## src/rtl/mips_pkg.sv

```systemverilog
// Shared widths, ALU decode constants, ctrl bit positions and multiply FSM
// state for the MIPS-style EX/MEM stage.
package mips_pkg;
  localparam int WIDTH = 16;
  localparam int RBITS = 3;
  localparam int CTRL_W = 5;
  localparam int MUL_ITERS = 16;

  localparam logic [1:0] ALUOP_ADD  = 2'b00;
  localparam logic [1:0] ALUOP_SUB  = 2'b01;
  localparam logic [1:0] ALUOP_FUNC = 2'b10;
  localparam logic [1:0] ALUOP_RSVD = 2'b11;

  localparam logic [2:0] OP_ADD = 3'b000;
  localparam logic [2:0] OP_SUB = 3'b001;
  localparam logic [2:0] OP_AND = 3'b010;
  localparam logic [2:0] OP_OR  = 3'b011;
  localparam logic [2:0] OP_SLT = 3'b100;
  localparam logic [2:0] OP_MUL = 3'b101;
  localparam logic [2:0] OP_NOR = 3'b110;
  localparam logic [2:0] OP_NOP = 3'b111;

  // ctrl = {memtoReg, regWrite, memRead, memWrite, branch}
  localparam int CTRL_MEMTOREG = 4;
  localparam int CTRL_REGWRITE = 3;
  localparam int CTRL_MEMREAD  = 2;
  localparam int CTRL_MEMWRITE = 1;
  localparam int CTRL_BRANCH   = 0;

  typedef enum logic {
    IDLE = 1'b0,
    MUL  = 1'b1
  } mulState_t;
endpackage

```

## src/rtl/seq_mult16.sv

```systemverilog
// Sixteen-iteration shift-add multiplier; product is the low WIDTH bits.
// done/product are combinational and describe the edge doing the last iteration.
module seq_mult16
  import mips_pkg::*;
#(
  parameter int WIDTH = mips_pkg::WIDTH
) (
  input  logic             clk,
  input  logic             rst_n,
  input  logic             start,
  input  logic             abort,
  input  logic             hold,
  input  logic [WIDTH-1:0] a,
  input  logic [WIDTH-1:0] b,
  output logic             busy,
  output logic             done,
  output logic [WIDTH-1:0] product
);
  mulState_t stateReg, stateNext;
  logic [3:0] countReg, countNext;
  logic [WIDTH-1:0] accReg, accNext, mcandReg, mcandNext, mplierReg, mplierNext;
  logic [WIDTH-1:0] accStep;

  assign accStep = mplierReg[0] ? accReg + mcandReg : accReg;
  assign busy    = (stateReg == MUL);
  assign done    = busy && !hold && !abort && (countReg == 4'(MUL_ITERS - 1));
  assign product = accStep;

  always_ff @(posedge clk or negedge rst_n) begin
    if (!rst_n) begin
      stateReg  <= IDLE;
      countReg  <= '0;
      accReg    <= '0;
      mcandReg  <= '0;
      mplierReg <= '0;
    end else begin
      stateReg  <= stateNext;
      countReg  <= countNext;
      accReg    <= accNext;
      mcandReg  <= mcandNext;
      mplierReg <= mplierNext;
    end
  end

  always_comb begin
    stateNext  = stateReg;
    countNext  = countReg;
    accNext    = accReg;
    mcandNext  = mcandReg;
    mplierNext = mplierReg;
    if (!hold) begin
      case (stateReg)
        IDLE: begin
          if (start) begin
            stateNext  = MUL;
            countNext  = '0;
            accNext    = '0;
            mcandNext  = a;
            mplierNext = b;
          end
        end
        MUL: begin
          if (abort) begin
            stateNext = IDLE;
            countNext = '0;
          end else begin
            accNext    = accStep;
            mcandNext  = mcandReg << 1;
            mplierNext = mplierReg >> 1;
            countNext  = countReg + 4'd1;
            if (done) begin
              stateNext = IDLE;
              countNext = '0;
            end
          end
        end
        default: stateNext = IDLE;
      endcase
    end
  end
endmodule

```

## src/rtl/ex_mem_stage.sv

```systemverilog
// EX stage ALU plus EX/MEM pipeline register; multiplies run on seq_mult16
// and emit bubbles until the product is ready.
module ex_mem_stage
  import mips_pkg::*;
#(
  parameter int WIDTH = mips_pkg::WIDTH,
  parameter int RBITS = mips_pkg::RBITS
) (
  input  logic              clk,
  input  logic              rst_n,
  input  logic              hit,
  input  logic              flush,
  input  logic [WIDTH-1:0]  nextinst,
  input  logic              regDst,
  input  logic              ALUSrc,
  input  logic [CTRL_W-1:0] ctrl,
  input  logic [1:0]        ALUOp,
  input  logic [2:0]        opCode,
  input  logic [WIDTH-1:0]  readData1,
  input  logic [WIDTH-1:0]  readData2,
  input  logic [WIDTH-1:0]  signExtend,
  input  logic [RBITS-1:0]  rt,
  input  logic [RBITS-1:0]  rd,
  output logic              busy,
  output logic [WIDTH-1:0]  aluResultOut,
  output logic [WIDTH-1:0]  writeDataOut,
  output logic [RBITS-1:0]  writeRegOut,
  output logic [WIDTH-1:0]  branchTargetOut,
  output logic              zeroOut,
  output logic              pcSrcOut,
  output logic [CTRL_W-1:0] ctrlOut
);
  logic [WIDTH-1:0]  opB, aluResult, branchTarget, mulProduct;
  logic [RBITS-1:0]  writeDest;
  logic [CTRL_W-1:0] ctrlEff;
  logic              isMul, isNop, mulStart, mulDone;

  logic [WIDTH-1:0]  aluResultReg, writeDataReg, branchTargetReg;
  logic [RBITS-1:0]  writeRegReg;
  logic              zeroReg, pcSrcReg;
  logic [CTRL_W-1:0] ctrlReg;
  logic [WIDTH-1:0]  capWriteDataReg, capBranchTargetReg;
  logic [RBITS-1:0]  capWriteRegReg;
  logic [CTRL_W-1:0] capCtrlReg;

  assign branchTarget = nextinst + signExtend;
  assign writeDest    = regDst ? rd : rt;

  always_comb begin
    opB       = ALUSrc ? signExtend : readData2;
    aluResult = '0;
    isMul     = 1'b0;
    isNop     = 1'b0;
    case (ALUOp)
      ALUOP_SUB: aluResult = readData1 - opB;
      ALUOP_FUNC: begin
        case (opCode)
          OP_ADD: aluResult = readData1 + opB;
          OP_SUB: aluResult = readData1 - opB;
          OP_AND: aluResult = readData1 & opB;
          OP_OR:  aluResult = readData1 | opB;
          OP_SLT: aluResult = {{(WIDTH-1){1'b0}}, ($signed(readData1) < $signed(opB))};
          OP_MUL: isMul = 1'b1;
          OP_NOR: aluResult = ~(readData1 | opB);
          OP_NOP: isNop = 1'b1;
          default: aluResult = '0;
        endcase
      end
      default: aluResult = readData1 + opB;  // 00 and reserved 11
    endcase
  end

  // A nop must never write the register file.
  genvar gi;
  generate
    for (gi = 0; gi < CTRL_W; gi++) begin : g_ctrlMask
      assign ctrlEff[gi] = ctrl[gi] & ~(isNop && (gi == CTRL_REGWRITE));
    end
  endgenerate

  assign mulStart = hit && !flush && !busy && isMul;

  seq_mult16 #(.WIDTH(WIDTH)) uMult (
    .clk     (clk),
    .rst_n   (rst_n),
    .start   (mulStart),
    .abort   (flush),
    .hold    (!hit),
    .a       (readData1),
    .b       (opB),
    .busy    (busy),
    .done    (mulDone),
    .product (mulProduct)
  );

  always_ff @(posedge clk or negedge rst_n) begin
    if (!rst_n) begin
      aluResultReg       <= '0;
      writeDataReg       <= '0;
      writeRegReg        <= '0;
      branchTargetReg    <= '0;
      zeroReg            <= 1'b0;
      pcSrcReg           <= 1'b0;
      ctrlReg            <= '0;
      capWriteDataReg    <= '0;
      capBranchTargetReg <= '0;
      capWriteRegReg     <= '0;
      capCtrlReg         <= '0;
    end else if (hit) begin
      if (flush || (busy && !mulDone) || mulStart) begin
        aluResultReg <= '0;
        ctrlReg      <= '0;
        pcSrcReg     <= 1'b0;
        if (mulStart) begin
          capWriteDataReg    <= readData2;
          capBranchTargetReg <= branchTarget;
          capWriteRegReg     <= writeDest;
          capCtrlReg         <= ctrlEff;
        end
      end else if (busy) begin
        aluResultReg    <= mulProduct;
        zeroReg         <= (mulProduct == '0);
        pcSrcReg        <= capCtrlReg[CTRL_BRANCH] && (mulProduct == '0);
        ctrlReg         <= capCtrlReg;
        writeDataReg    <= capWriteDataReg;
        writeRegReg     <= capWriteRegReg;
        branchTargetReg <= capBranchTargetReg;
      end else begin
        aluResultReg    <= aluResult;
        zeroReg         <= (aluResult == '0);
        pcSrcReg        <= ctrlEff[CTRL_BRANCH] && (aluResult == '0);
        ctrlReg         <= ctrlEff;
        writeDataReg    <= readData2;
        writeRegReg     <= writeDest;
        branchTargetReg <= branchTarget;
      end
    end
  end

  assign aluResultOut    = aluResultReg;
  assign writeDataOut    = writeDataReg;
  assign writeRegOut     = writeRegReg;
  assign branchTargetOut = branchTargetReg;
  assign zeroOut         = zeroReg;
  assign pcSrcOut        = pcSrcReg;
  assign ctrlOut         = ctrlReg;
endmodule

```

## config.mk

```make
export PLATFORM = ihp-sg13g2
export DESIGN_NAME = ex_mem_stage
export DESIGN_NICKNAME = d
export VERILOG_FILES = /design/src/rtl/mips_pkg.sv /design/src/rtl/seq_mult16.sv /design/src/rtl/ex_mem_stage.sv
export SDC_FILE = /design/constraint.sdc
export NUM_CORES = 1
export LEC_CHECK = 0
export ABC_AREA = 1
export BUFFER_PORTS_ARGS = -buffer_cell sg13g2_buf_2
export CORE_MARGIN = 20
export CORE_UTILIZATION = 49
export DETAILED_ROUTE_END_ITERATION = 8
export PLACE_DENSITY = 0.75
export SLEW_MARGIN = 15
export SYNTH_ARGS = -nofsm -noshare
export SYNTH_HDL_FRONTEND = slang
export SYNTH_SLANG_ARGS = --single-unit
```

## constraint.sdc

```tcl
create_clock -name clk -period 6.4 [get_ports clk]
set_clock_uncertainty 0.2 [all_clocks]
set_input_delay 0.96 -clock clk [delete_from_list [all_inputs] [get_ports clk]]
set_output_delay 0.96 -clock clk [all_outputs]
set_load 0.02 [all_outputs]
```

Word level (Yosys, flattened, before mapping):

Index checks and enable logic that the tools add are counted.

* $add $sub $neg: 5
* multipliers: 0
* div/mod/pow operators: 0
* order comparisons: 1
* equality and inequality tests: 12
* shifts and indexed selects: 0
* multiplexer cells: 36
* bitwise operators: 7
* reductions and logical operators: 21

Operators by type and width (number)
* 16-bit 2-to-1 mux: 12
* 16-bit case mux with 2 select lines: 4
* 16-bit case mux with 6 select lines: 1
* 16-bit adder: 3
* 16-bit logical NOT: 2
* 16-bit AND: 1
* 16-bit < comparator: 1
* 16-bit NOT: 1
* 16-bit bitwise OR: 1
* 16-bit subtractor: 1
* 3-bit == test, second input constant: 4
* 4-bit 2-to-1 mux: 3
* 1-bit 2-to-1 mux: 10
* 5-bit 2-to-1 mux: 2
* 1-bit logical AND: 9
* 4-bit case mux with 2 select lines: 1
* 3-bit by 2-bit == test with 1-bit output, second input constant: 2
* 3-bit 2-to-1 mux: 2
* 3-bit AND reduction: 2
* 4-bit by 1-bit adder with 4-bit output, second input constant: 1
* 4-bit == test, second input constant: 1
* 2-bit inequality test, second input constant: 2
* 2-bit AND reduction: 2
* 3-bit by 1-bit == test with 1-bit output, second input constant: 1
* 8 further kinds: 13

* flip-flop bits (word level): 151
* latch bits: 0
* RAM bits: 0
* ROM bits: 0
* input port bits: 86
* output and inout bits: 59
* memories kept: 0

Logic depth before layout (Yosys ltp):

Gate-level depths: netlist of run 1.

* depth in word-level cells: 9
* mapped depth: 43
* mapped depth without buffers: 42

Hierarchy:

From an unflattened synthesis of run 1, not the netlist that was laid out.

* cell total of the unflattened synthesis: 1404
* area total of the unflattened synthesis: 18303.0 sq um

Modules (own cells, without submodules)
* ex_mem_stage: instances 1, cells an instance 958, area an instance 12538.7 sq um, sequential area each 4800.9 sq um
* seq_mult16: instances 1, cells an instance 446, area an instance 5764.3 sq um, sequential area each 2596.4 sq um

Worst setup path after synthesis of run 1:

Ideal clock, no wire load.

* kind: input -> register
* start: input ALUSrc
* end: register pcSrcReg, in the netlist pcSrcOut
* data arrival time: 3.046 ns
* required time: 6.083 ns
* slack: 3.037 ns
* cell stages on the path: 41
* cell sequence: buf_16 -> buf_16 -> o21ai_1 -> nand2_1 -> nand2_1 -> nand2_1 -> nand2_2 -> nand2_2 -> nand2_2 -> nand2_1 -> nand2_2 -> nand2_2 -> nand2_2 -> nand2_1 -> nand2_2 -> nand2_2 -> nand2_2 -> nand2_2 -> [5 not listed] -> nand2_2 -> nand2_2 -> nand2_2 -> nand2_2 -> nand2_2 -> nand2_2 -> nand2_2 -> nand2_2 -> nand2_1 -> nand2_1 -> nand2_1 -> nand2_1 -> nand2_1 -> nor2b_2 -> nand3_1 -> nand2_1 -> nand2_2 -> nand2_2

* word-level cells in the longest chain between the ends: 9
* elaborated cells on any way between the ends: 13
* those cells by class: add/sub (2); order compare (1); mux (5); bitwise (3); reduce/logical (2)

RTL lines
* start: declaration: RTL line ex_mem_stage.sv:15 `input logic ALUSrc,`
* 16-bit 2-to-1 mux *: RTL line ex_mem_stage.sv:50 `opB = ALUSrc ? signExtend : readData2;`
* parallel branches: the longest is 3 deep, another holds 16-bit subtractor
* 16-bit case mux with 2 select lines *: RTL line ex_mem_stage.sv:54 `case (ALUOp)`
* 16-bit logical NOT *: RTL line ex_mem_stage.sv:131 `pcSrcReg <= ctrlEff[CTRL_BRANCH] && (aluResult == '0);`
* 1-bit logical AND *: RTL line ex_mem_stage.sv:131
* 1-bit 2-to-1 mux *: RTL line ex_mem_stage.sv:120 `end else if (busy) begin`
* 1-bit 2-to-1 mux *: RTL line ex_mem_stage.sv:110 `if (flush || (busy && !mulDone) || mulStart) begin`
* end signal: assignment: RTL line ex_mem_stage.sv:123 `pcSrcReg <= capCtrlReg[CTRL_BRANCH] && (mulProduct == '0);`
* end signal: assignment: RTL line ex_mem_stage.sv:131
* end: declaration: RTL line ex_mem_stage.sv:40 `logic zeroReg, pcSrcReg;`

Every way passes the cells marked *.
A chain may end at the register's enable or synchronous reset.

Worst setup path after layout of run 1:

Same ends and word-level chain as after synthesis.

==> impl_metrics.ini, run 1 <==
[outcome]
status = complete, but fails checks
violations = max-fanout violations

[floorplanning]
rows = 49
taps = 0
ios = 145
die_y_um = 231
core_mm2 = 0.0353
die_w_um = 231
die_area_mm2 = 0.0533
initial_utilization = 0.506

[clocking]
cts_tree = built
cts_root_buffer = buf_8
cts_sinks = 151
cts_hold_buffers = 0
cts_resized = 0
cts_made_buffers = 49
clockBufferDepth = 3
insertion_delay_ns = 0.37
clk_pin_slew_ns = 0.03
h-tree-depth = 5
cts_setup_buffers = 0

[finish]
final_util = 0.594
drive_gt1_frac = 0.154
regArea_mm2 = 0.00740
syn_to_final_growth_pct = 17.3
finalInstanceArea_mm2 = 0.0210
diodes = 0
multi_input_area_mm2 = 0.00911
fillers = 1946
final_nets = 1687

[synthesis]
synth_compound_area_frac = 0.168
synth_ff_type = dfrbpq_1
ys_ff_latch = 151
synth_cell_types = 33
netlist_area_mm2 = 0.0179
yosys_warnings = 1
synthSimpleGateAreaFrac = 0.275
syn_inst = 1361
syn_avg_cell_area_um2 = 13.1
synth_comb_area_leader = simple AND/OR/NAND/NOR gates
synth_mux_area_frac = 0.0376
syn_nets = 1447
synth_xor_xnor_area_share = 0.0292
ys_seq_area_frac = 0.414

[place]
gp_congestion = 0.590
port_buffers = 144
dpl.hpwl_mm = 33.8
place_ws_ns = 2.49
placed_area_mm2 = 0.0194

[pwr]
share_comb_of_total_power = 0.224
irDropWorstVdd_mv = 7.26
finalPower_mw = 3.55
internal-power_mw = 2.63
switching_power_mw = 0.918
power_density_mw_per_mm2 = 169
power_frac_seq = 0.471
p_sw_frac = 0.258
p_leak_nw = 1020
pwr-share-clk = 0.305

[timing]
slew_viol_final = 0
hold_viol = 0
final.setup.tns_ns = 0
finalSetupViolCount = 0
timing.fmax_mhz = 277
min_period_over_period = 0.564
setup_ws_ns = 2.79
fin_crit_ns = 3.61
drv_fanout = 1
slew_headroom = 0.782
rsz0062_at_grt = no
worst_pin_slew_ns = 0.546

[run]
drv_cap = 0

[drt]
drtPass1Iterations = 5
viasPerCell = 6.00
drc_errors = 0
wl_per_cell_um = 25.6
drtIter0Drc = 580
vias = 9641
ant_nets = 0
routed_wl_mm = 41.2

[global_route]
grt_max_degree = 17
grt_antenna_before_repair = 0
grt_usage = 0.101
grt_pass1_wl_mm = 63.1
overflow = 0
grt_pass1_vias = 9538

[hold_path]
hold_class = flip-flop to flip-flop

[worst_setup_path]
critPathCaptureType = flip-flop
start_kind = input port
cp_max_fo = 8
cp.required_ns = 6.45
critPathArrivalTime_ns = 3.66
path_class = input port to flip-flop
[per-layer routing]
metal	GRT usage	vias up	wire length [um]
Metal1	-	5015	-
Metal2	0.245	4347	21000
Metal3	0.165	273	18600
Metal4	0.00326	6	1570
Metal5	0	-	39
[power by group through the flow]
stage	registers, mW	clock network, mW	logic [mW]
2_1_floorplan	1.69	0	0.516
3_3_place_gp	1.68	0	0.764
3_5_place_dp	1.68	0	0.783
4_1_cts	1.67	1.09	0.790
5_1_grt	1.69	1.14	0.883
6_report	1.67	1.09	0.794
[cell usage in the layout, fill, tap and decap left out, types with 13 or more instances in the layout]
cell type | netlist | final
buf_2 | 2 | 144
nor2_1 | 146 | 146
nand2_2 | 41 | 41
mux2_1 | 37 | 37
nand3_1 | 55 | 55
nand2b_1 | 22 | 22
a21oi_1 | 93 | 93
a21o_1 | 34 | 34
buf_8 | 0 | 33
inv_1 | 155 | 164
xor2_1 | 13 | 13
buf_1 | 54 | 104
xnor2_1 | 23 | 23
a22oi_1 | 15 | 15
o21ai_1 | 159 | 159
dfrbpq_1 | 151 | 151
buf_16 | 2 | 16
nand2_1 | 303 | 303
[registers in the layout, indices dropped and copies added (netlist names)]
| signal | flops |
|---|---|
| pcSrcOut | 1 |
| capCtrlReg | 5 |
| uMult.busy | 1 |
| writeRegOut | 3 |
| aluResultOut | 16 |
| ctrlOut | 5 |
| uMult.mcandReg | 16 |
| zeroOut | 1 |
| branchTargetOut | 16 |
| writeDataOut | 16 |
| uMult.mplierReg | 16 |
| capWriteDataReg | 16 |
| uMult.countReg | 4 |
| capBranchTargetReg | 16 |
| uMult.accReg | 16 |
| capWriteRegReg | 3 |
[worst max-delay path, stage by stage]
cell      delay (ns)
buf_2           0.09
buf_1           0.15
buf_1           0.14
o21ai_1         0.21
inv_1           0.11
nand2_1         0.08
nand2_1         0.10
inv_1           0.08
nand2_2         0.09
nand3_1         0.07
nand3_1         0.13
nand3_1         0.08
nand3_1         0.11
nand2_2         0.07
nand3_1         0.10
nand2_1         0.05
a21oi_1         0.03
nand3b_1        0.16
nor4_2          0.11
nand3b_1        0.14
nor3_2          0.11
nand2b_1        0.09
nor2_2          0.05
nor2b_2         0.12
nand3_1         0.08
nand2_1         0.05
nand2_2         0.05
nand2_2         0.03
[worst paths after layout]
path / endpoint / slack (ns) / start / cells past startpoint
worst max-delay path: pcSrcOut$_DFFE_PN0P_ / 2.79 / ALUSrc / 28
worst min-delay path: capWriteDataReg[8]$_DFFE_PN0P_ / 0.09 / capWriteDataReg[8]$_DFFE_PN0P_ / 2
worst max register to register: pcSrcOut$_DFFE_PN0P_ / 3.21 / uMult.mcandReg[0]$_DFFE_PN0P_ / 30
worst min register to register: capWriteDataReg[8]$_DFFE_PN0P_ / 0.09 / capWriteDataReg[8]$_DFFE_PN0P_ / 2
max in group asynchronous: writeDataOut[8]$_DFFE_PN0P_ / 4.13 / rst_n / 6
min in group asynchronous: writeRegOut[1]$_DFFE_PN0P_ / 0.58 / rst_n / 1
[logic make-up (layout without fill, tap and decap cells)]
kind of cell	count (synthesis)	in the layout
AND/OR/NAND/NOR	613	613
XOR/XNOR	36	36
flip-flops	151	151
multiplexers	37	37
AO/OA/AOI/OAI	309	309
buffers and inverters	215	462
[cells in the mapped netlist (4+ instances only)]
| cell type | n | area (um2) |
|---|---|---|
| a21oi_1 | 93 | 844 |
| xnor2_1 | 23 | 334 |
| nand4_1 | 4 | 43.5 |
| nand2b_1 | 22 | 200 |
| inv_1 | 155 | 844 |
| buf_1 | 54 | 392 |
| nor3_1 | 10 | 90.7 |
| nand3b_1 | 11 | 140 |
| o21ai_1 | 159 | 1440 |
| a21o_1 | 34 | 432 |
| nand3_1 | 55 | 499 |
| a22oi_1 | 15 | 163 |
| nand2_1 | 303 | 2200 |
| xor2_1 | 13 | 189 |
| nor2_1 | 146 | 1060 |
| mux2_1 | 37 | 671 |
| a21oi_2 | 6 | 87.1 |
| dfrbpq_1 | 151 | 7400 |
| nand2_2 | 41 | 446 |
| or2_1 | 4 | 36.3 |
[per-stage QoR]
stage / hold WS, ns / std cells
after detailed placement: 0.0808 / 1550
final: 0.0886 / 1608
after CTS: 0.0889 / 1608
after floorplan: 0.0680 / 1361
after global placement: 0.0786 / 1550
after global routing: 0.104 / 1608
[cell type report]
class,instances,area share
multi-input combinational,995,0.434
sequential,151,0.353
timing repair buffer,248,0.0983
clock buffer,49,0.0717
inverter,156,0.0406
clock inverter,9,0.00234
(Power assumes the default switching activity.)
==> run 2: changes to the inputs <==
ABC_AREA = 0   (was 1)
clock period = 3.43 ns   (was 6.4 ns; I/O delays follow)
==> run 2 against run 1 <==
  * The run still ends with max-fanout violations unresolved
  * Die area grew 7.1%
  * Non-clock buffer count grew 43
  * Highest routed layer is now Metal4
  * Final cell count grew 2.2%
  * Synthesized cell count grew 4.3%
  * First-iteration DRC count grew 0.17%
==> impl_metrics.ini, run 2 <==
[outcome]
status = complete, but fails checks
violations = max-fanout violations

[timing]
slew_viol_final = 0
timing.fmax_mhz = 328
slew_headroom = 0.840
final.setup.tns_ns = 0
min_period_over_period = 0.889
rsz0062_at_grt = no
setup_ws_ns = 0.380
fin_crit_ns = 3.05
hold_viol = 0
worst_pin_slew_ns = 0.401
whs_ns = 0.0797
finalSetupViolCount = 0
drv_fanout = 1

[synthesis]
yosys_warnings = 1
ys_top_cells_by_area = dfrbpq_1 (38%), o21ai_1 (9.8%), nand2_1 (7.4%)
yosys.area.top_type = dfrbpq_1
netlist_area_mm2 = 0.0194
synth_cell_types = 32
synth_ff_type = dfrbpq_1
syn_nets = 1506
synth_commonest_cells = o21ai_1 (209), nand2_1 (198), dfrbpq_1 (151), a21oi_1 (131), buf_1 (110)
yosys.cell_count.top_type = o21ai_1
ys_ff_latch = 151
ys_seq_area_frac = 0.381
syn_inst = 1420
syn_avg_cell_area_um2 = 13.7
synth.top_cell.area_share = 0.381

[pwr]
p_leak_nw = 1120
p_sw_frac = 0.284
power_density_mw_per_mm2 = 332
power_frac_seq = 0.458
switching_power_mw = 2.11
share_comb_of_total_power = 0.267
finalPower_mw = 7.41
internal-power_mw = 5.30
pwr-share-clk = 0.275
irDropWorstVdd_mv = 6.50

[floorplanning]
rows = 51
core_mm2 = 0.0383
die_area_mm2 = 0.0571
initial_utilization = 0.507
die_w_um = 239
taps = 0
die_y_um = 239
ios = 145

[worst_setup_path]
path_class = input port to flip-flop
reg2reg_setup_slack_ns = 0.45
r2r_start = uMult.accReg[2]$_DFFE_PN0P_
r2r_end = aluResultOut[15]$_DFFE_PN0P_
cp.required_ns = 3.49
reg2regPathDepth = 15
cp_max_fo = 7
critPathArrivalTime_ns = 3.11
start_kind = input port
critPathCaptureType = flip-flop

[clocking]
h-tree-depth = 5
clk_pin_slew_ns = 0.02
cts_made_buffers = 49
cts_tree = built
cts_sinks = 151
cts_resized = 0
clockBufferDepth = 3
cts_setup_buffers = 0
insertion_delay_ns = 0.38
cts_hold_buffers = 0
cts_root_buffer = buf_8

[finish]
drive_gt1_frac = 0.122
diodes = 0
syn_to_final_growth_pct = 15.2
regArea_mm2 = 0.00740
multi_input_area_mm2 = 0.0107
fillers = 2130
layout_commonest_cell = o21ai_1
final_util = 0.583
stdcell_count = 1644
finalInstanceArea_mm2 = 0.0223
final_nets = 1723
layout_common_cells = o21ai_1 (209), nand2_1 (198), dfrbpq_1 (151)

[global_route]
grt_usage = 0.104
grt_pass1_wl_mm = 70.6
grt_antenna_before_repair = 0
grt_pass1_vias = 10391
grtUsagemetal2 = 0.256
overflow = 0
grt_max_degree = 17
grt_util_metal4 = 0.00484
grt.busiest_layer = Metal2
metal3_usage = 0.167

[drt]
ant_nets = 0
vias = 10693
wl_per_cell_um = 27.9
viasPerCell = 6.50
drtIter0Drc = 581
drc_errors = 0
routed_wl_mm = 45.9
drtPass1Iterations = 5

[place]
dpl.hpwl_mm = 36.7
place_ws_ns = 0.00803
gp_congestion = 0.579
placed_area_mm2 = 0.0208
dp_cells = 1586
port_buffers = 144

[hold_path]
min_to = branchTargetOut[7]$_DFFE_PN0P_
worstHoldStart = branchTargetOut[7]$_DFFE_PN0P_
hold_class = flip-flop to flip-flop
hold_path_depth = 2

[run]
drv_cap = 0
[run 2: power groups by stage]
stage	registers, mW	logic [mW]	clock network, mW
after floorplan	3.40	1.31	0
after global placement	3.39	1.91	0
after detailed placement	3.41	1.95	0
after CTS	3.39	1.97	2.04
after global routing	3.44	2.18	2.13
final	3.39	1.98	2.04
[run 2: worst max path at each step]
stage               cells past startpoint                      endpoint  slack [ns]                   startpoint
finish                                 17          pcSrcOut$_DFFE_PN0P_        0.38                       ALUSrc
global placement                       17          pcSrcOut$_DFFE_PN0P_        0.14                       ALUSrc
global route                           15  aluResultOut[15]$_DFFE_PN0P_        0.21  uMult.accReg[2]$_DFFE_PN0P_
CTS                                    17          pcSrcOut$_DFFE_PN0P_        0.41                       ALUSrc
detailed placement                     17          pcSrcOut$_DFFE_PN0P_       0.008                       ALUSrc
floorplan                              17          pcSrcOut$_DFFE_PN0P_        0.53                       ALUSrc
[run 2: per-layer routing]
metal	up-vias	routed length [um]
Metal3	394	20500
Metal1	5394	-
Metal2	4905	22900
Metal5	-	0
Metal4	0	2510
[run 2: cell type report]
type                       count  area share
clock buffer                  49      0.0673
timing repair buffer         291       0.106
inverter                      54      0.0132
clock inverter                 9     0.00219
sequential                   151       0.331
multi-input combinational   1090       0.480
[run 2: cells by family after synthesis]
family | Yosys count | synth area share
and+or+nand+nor | 521 | 0.222
AOI/OAI and AO/OA | 429 | 0.217
buffers and inverters | 179 | 0.0659
DFF | 151 | 0.381
xor gates and xnor gates | 91 | 0.0681
muxes | 49 | 0.0458
[run 2: critical path, cell delays in order]
cell and delay [ns]:
buf_2 0.11, buf_1 0.14, buf_1 0.16, buf_1 0.17, mux2_1 0.26, nor3_1 0.13
o21ai_1 0.08, a21oi_1 0.09, nor2b_1 0.08, a21o_2 0.16, a221oi_1 0.27, or4_1 0.18
and4_1 0.19, nand4_1 0.14, nor4_2 0.27, a22oi_1 0.11, nand2_1 0.05
==> run 3: changes to the inputs <==
CELL_PAD_IN_SITES_DETAIL_PLACEMENT = 2   (was not set)
CELL_PAD_IN_SITES_GLOBAL_PLACEMENT = 2   (was not set)
CORE_UTILIZATION = 38   (was 49)
PLACE_DENSITY = 0.88   (was 0.75)
==> run 3 against run 2 <==
  * The run still ends with max-fanout violations unresolved
  * Final cell count up 0.49%
  * First-iteration DRC count is 18% higher
  * Flip-flop and latch count unchanged
  * Sequential power is 1% higher
  * Cell area up 0.26%
  * Setup slack worse by 0.27 ns
==> impl_metrics.ini, run 3 (synthesis results as in run 2) <==
[outcome]
status = complete, but fails checks
violations = max-fanout violations

[floorplanning]
die_w_um = 266
die_y_um = 266
ios = 145
die_area_mm2 = 0.0707
taps = 0
initial_utilization = 0.386
core_mm2 = 0.0503
rows = 59

[finish]
final_nets = 1731
syn_to_final_growth_pct = 15.5
final_util = 0.445
stdcell_count = 1652
diodes = 0
layout_common_cells = o21ai_1 (209), nand2_1 (198), buf_1 (153)
drive_gt1_frac = 0.121
layout_commonest_cell = o21ai_1
finalInstanceArea_mm2 = 0.0224

[global_route]
grt_max_degree = 17
grt_pass1_vias = 11986
grt_usage = 0.118
grt_antenna_before_repair = 0
grt_pass1_wl_mm = 95.4
overflow = 0

[drt]
ant_nets = 0
drtIter0Drc = 685
wl_per_cell_um = 39.0
drc_errors = 0
vias = 11773
viasPerCell = 7.13
drtPass1Iterations = 5
routed_wl_mm = 64.4

[clocking]
cts_tree = built
cts_made_buffers = 49
clockBufferDepth = 3
cts_root_buffer = buf_8
cts_resized = 0
cts_sinks = 151
h-tree-depth = 5
insertion_delay_ns = 0.39
clk_pin_slew_ns = 0.03

[place]
port_buffers = 144
placed_area_mm2 = 0.0208
place_ws_ns = -0.191
gp_congestion = 0.543
dp_cells = 1592
dpl.hpwl_mm = 45.5

[worst_setup_path]
path_class = input port to flip-flop
critPathCaptureType = flip-flop
reg2regPathDepth = 14
cp_max_fo = 8
start_kind = input port
cp.required_ns = 3.49
critPathArrivalTime_ns = 3.39

[pwr]
irDropWorstVdd_mv = 6.96
power_density_mw_per_mm2 = 345
finalPower_mw = 7.73
p_leak_nw = 1840

[timing]
fin_crit_ns = 3.32
final.setup.tns_ns = 0
timing.fmax_mhz = 301
drv_fanout = 1
hold_viol = 0
min_period_over_period = 0.969
worst_pin_slew_ns = 0.543
setup_ws_ns = 0.107
slew_viol_final = 0
finalSetupViolCount = 0
slew_headroom = 0.783
whs_ns = 0.0871

[hold_path]
hold_path_depth = 2
hold_class = flip-flop to flip-flop

[run]
drv_cap = 0
==> run 3: changes by cell type in the layout (fill, tap and decap cells not counted), sizes merged <==
| cell | delta |
|---|---|
| buf | +8 |
==> run 3: what timing repair did <==
item / CTS / global route
endpoints found under the setup margin: 0 / 2
hold buffers: 0 / 0
setup buffers: 0 / 2
==> run 3: final timing paths <==
kind	end	from	slack, ns
setup / recovery	pcSrcOut$_DFFE_PN0P_	ALUSrc	0.11
hold / removal	uMult.mplierReg[12]$_DFFE_PN0P_	uMult.mplierReg[12]$_DFFE_PN0P_	0.09
setup reg to reg	pcSrcOut$_DFFE_PN0P_	uMult.accReg[0]$_DFFE_PN0P_	0.26
hold reg to reg	uMult.mplierReg[12]$_DFFE_PN0P_	uMult.mplierReg[12]$_DFFE_PN0P_	0.09
max in group asynchronous	writeDataOut[12]$_DFFE_PN0P_	rst_n	1.97
min in group asynchronous	branchTargetOut[3]$_DFFE_PN0P_	rst_n	0.38
==> run 3: cell type report <==
type	instances	area [um2]
inverters	54	294
fillers	3397	27900
clock inverters	9	49.0
repair buffers	299	2430
clock buffers	49	1500
flip-flops and latches	151	7400
multi-input cells	1090	10700
==> run 3: routing by layer <==
metal | track usage | wire [um]
Metal2 | 0.315 | 34900
Metal3 | 0.168 | 26000
Metal4 | 0.00707 | 3500
Metal5 | 0 | 37
==> run 3: critical path, cell delays in order <==
cell and delay (ns):
buf_2 0.13, buf_1 0.19, mux2_1 0.25, a22oi_1 0.16
and2_1 0.10, a221oi_1 0.36, o21ai_1 0.24, a22oi_1 0.13
nor2_1 0.10, a21oi_2 0.13, a22oi_1 0.15, mux2_1 0.16
or3_1 0.18, nor4_2 0.29, buf_1 0.16, a22oi_1 0.08
nand2_1 0.06
==> run 3: power by group <==
part           internal, mW  total (mW)  switching [mW]
sequential             3.12        3.44           0.317
combinational         0.794        2.18            1.38
clock                  1.39        2.11           0.718
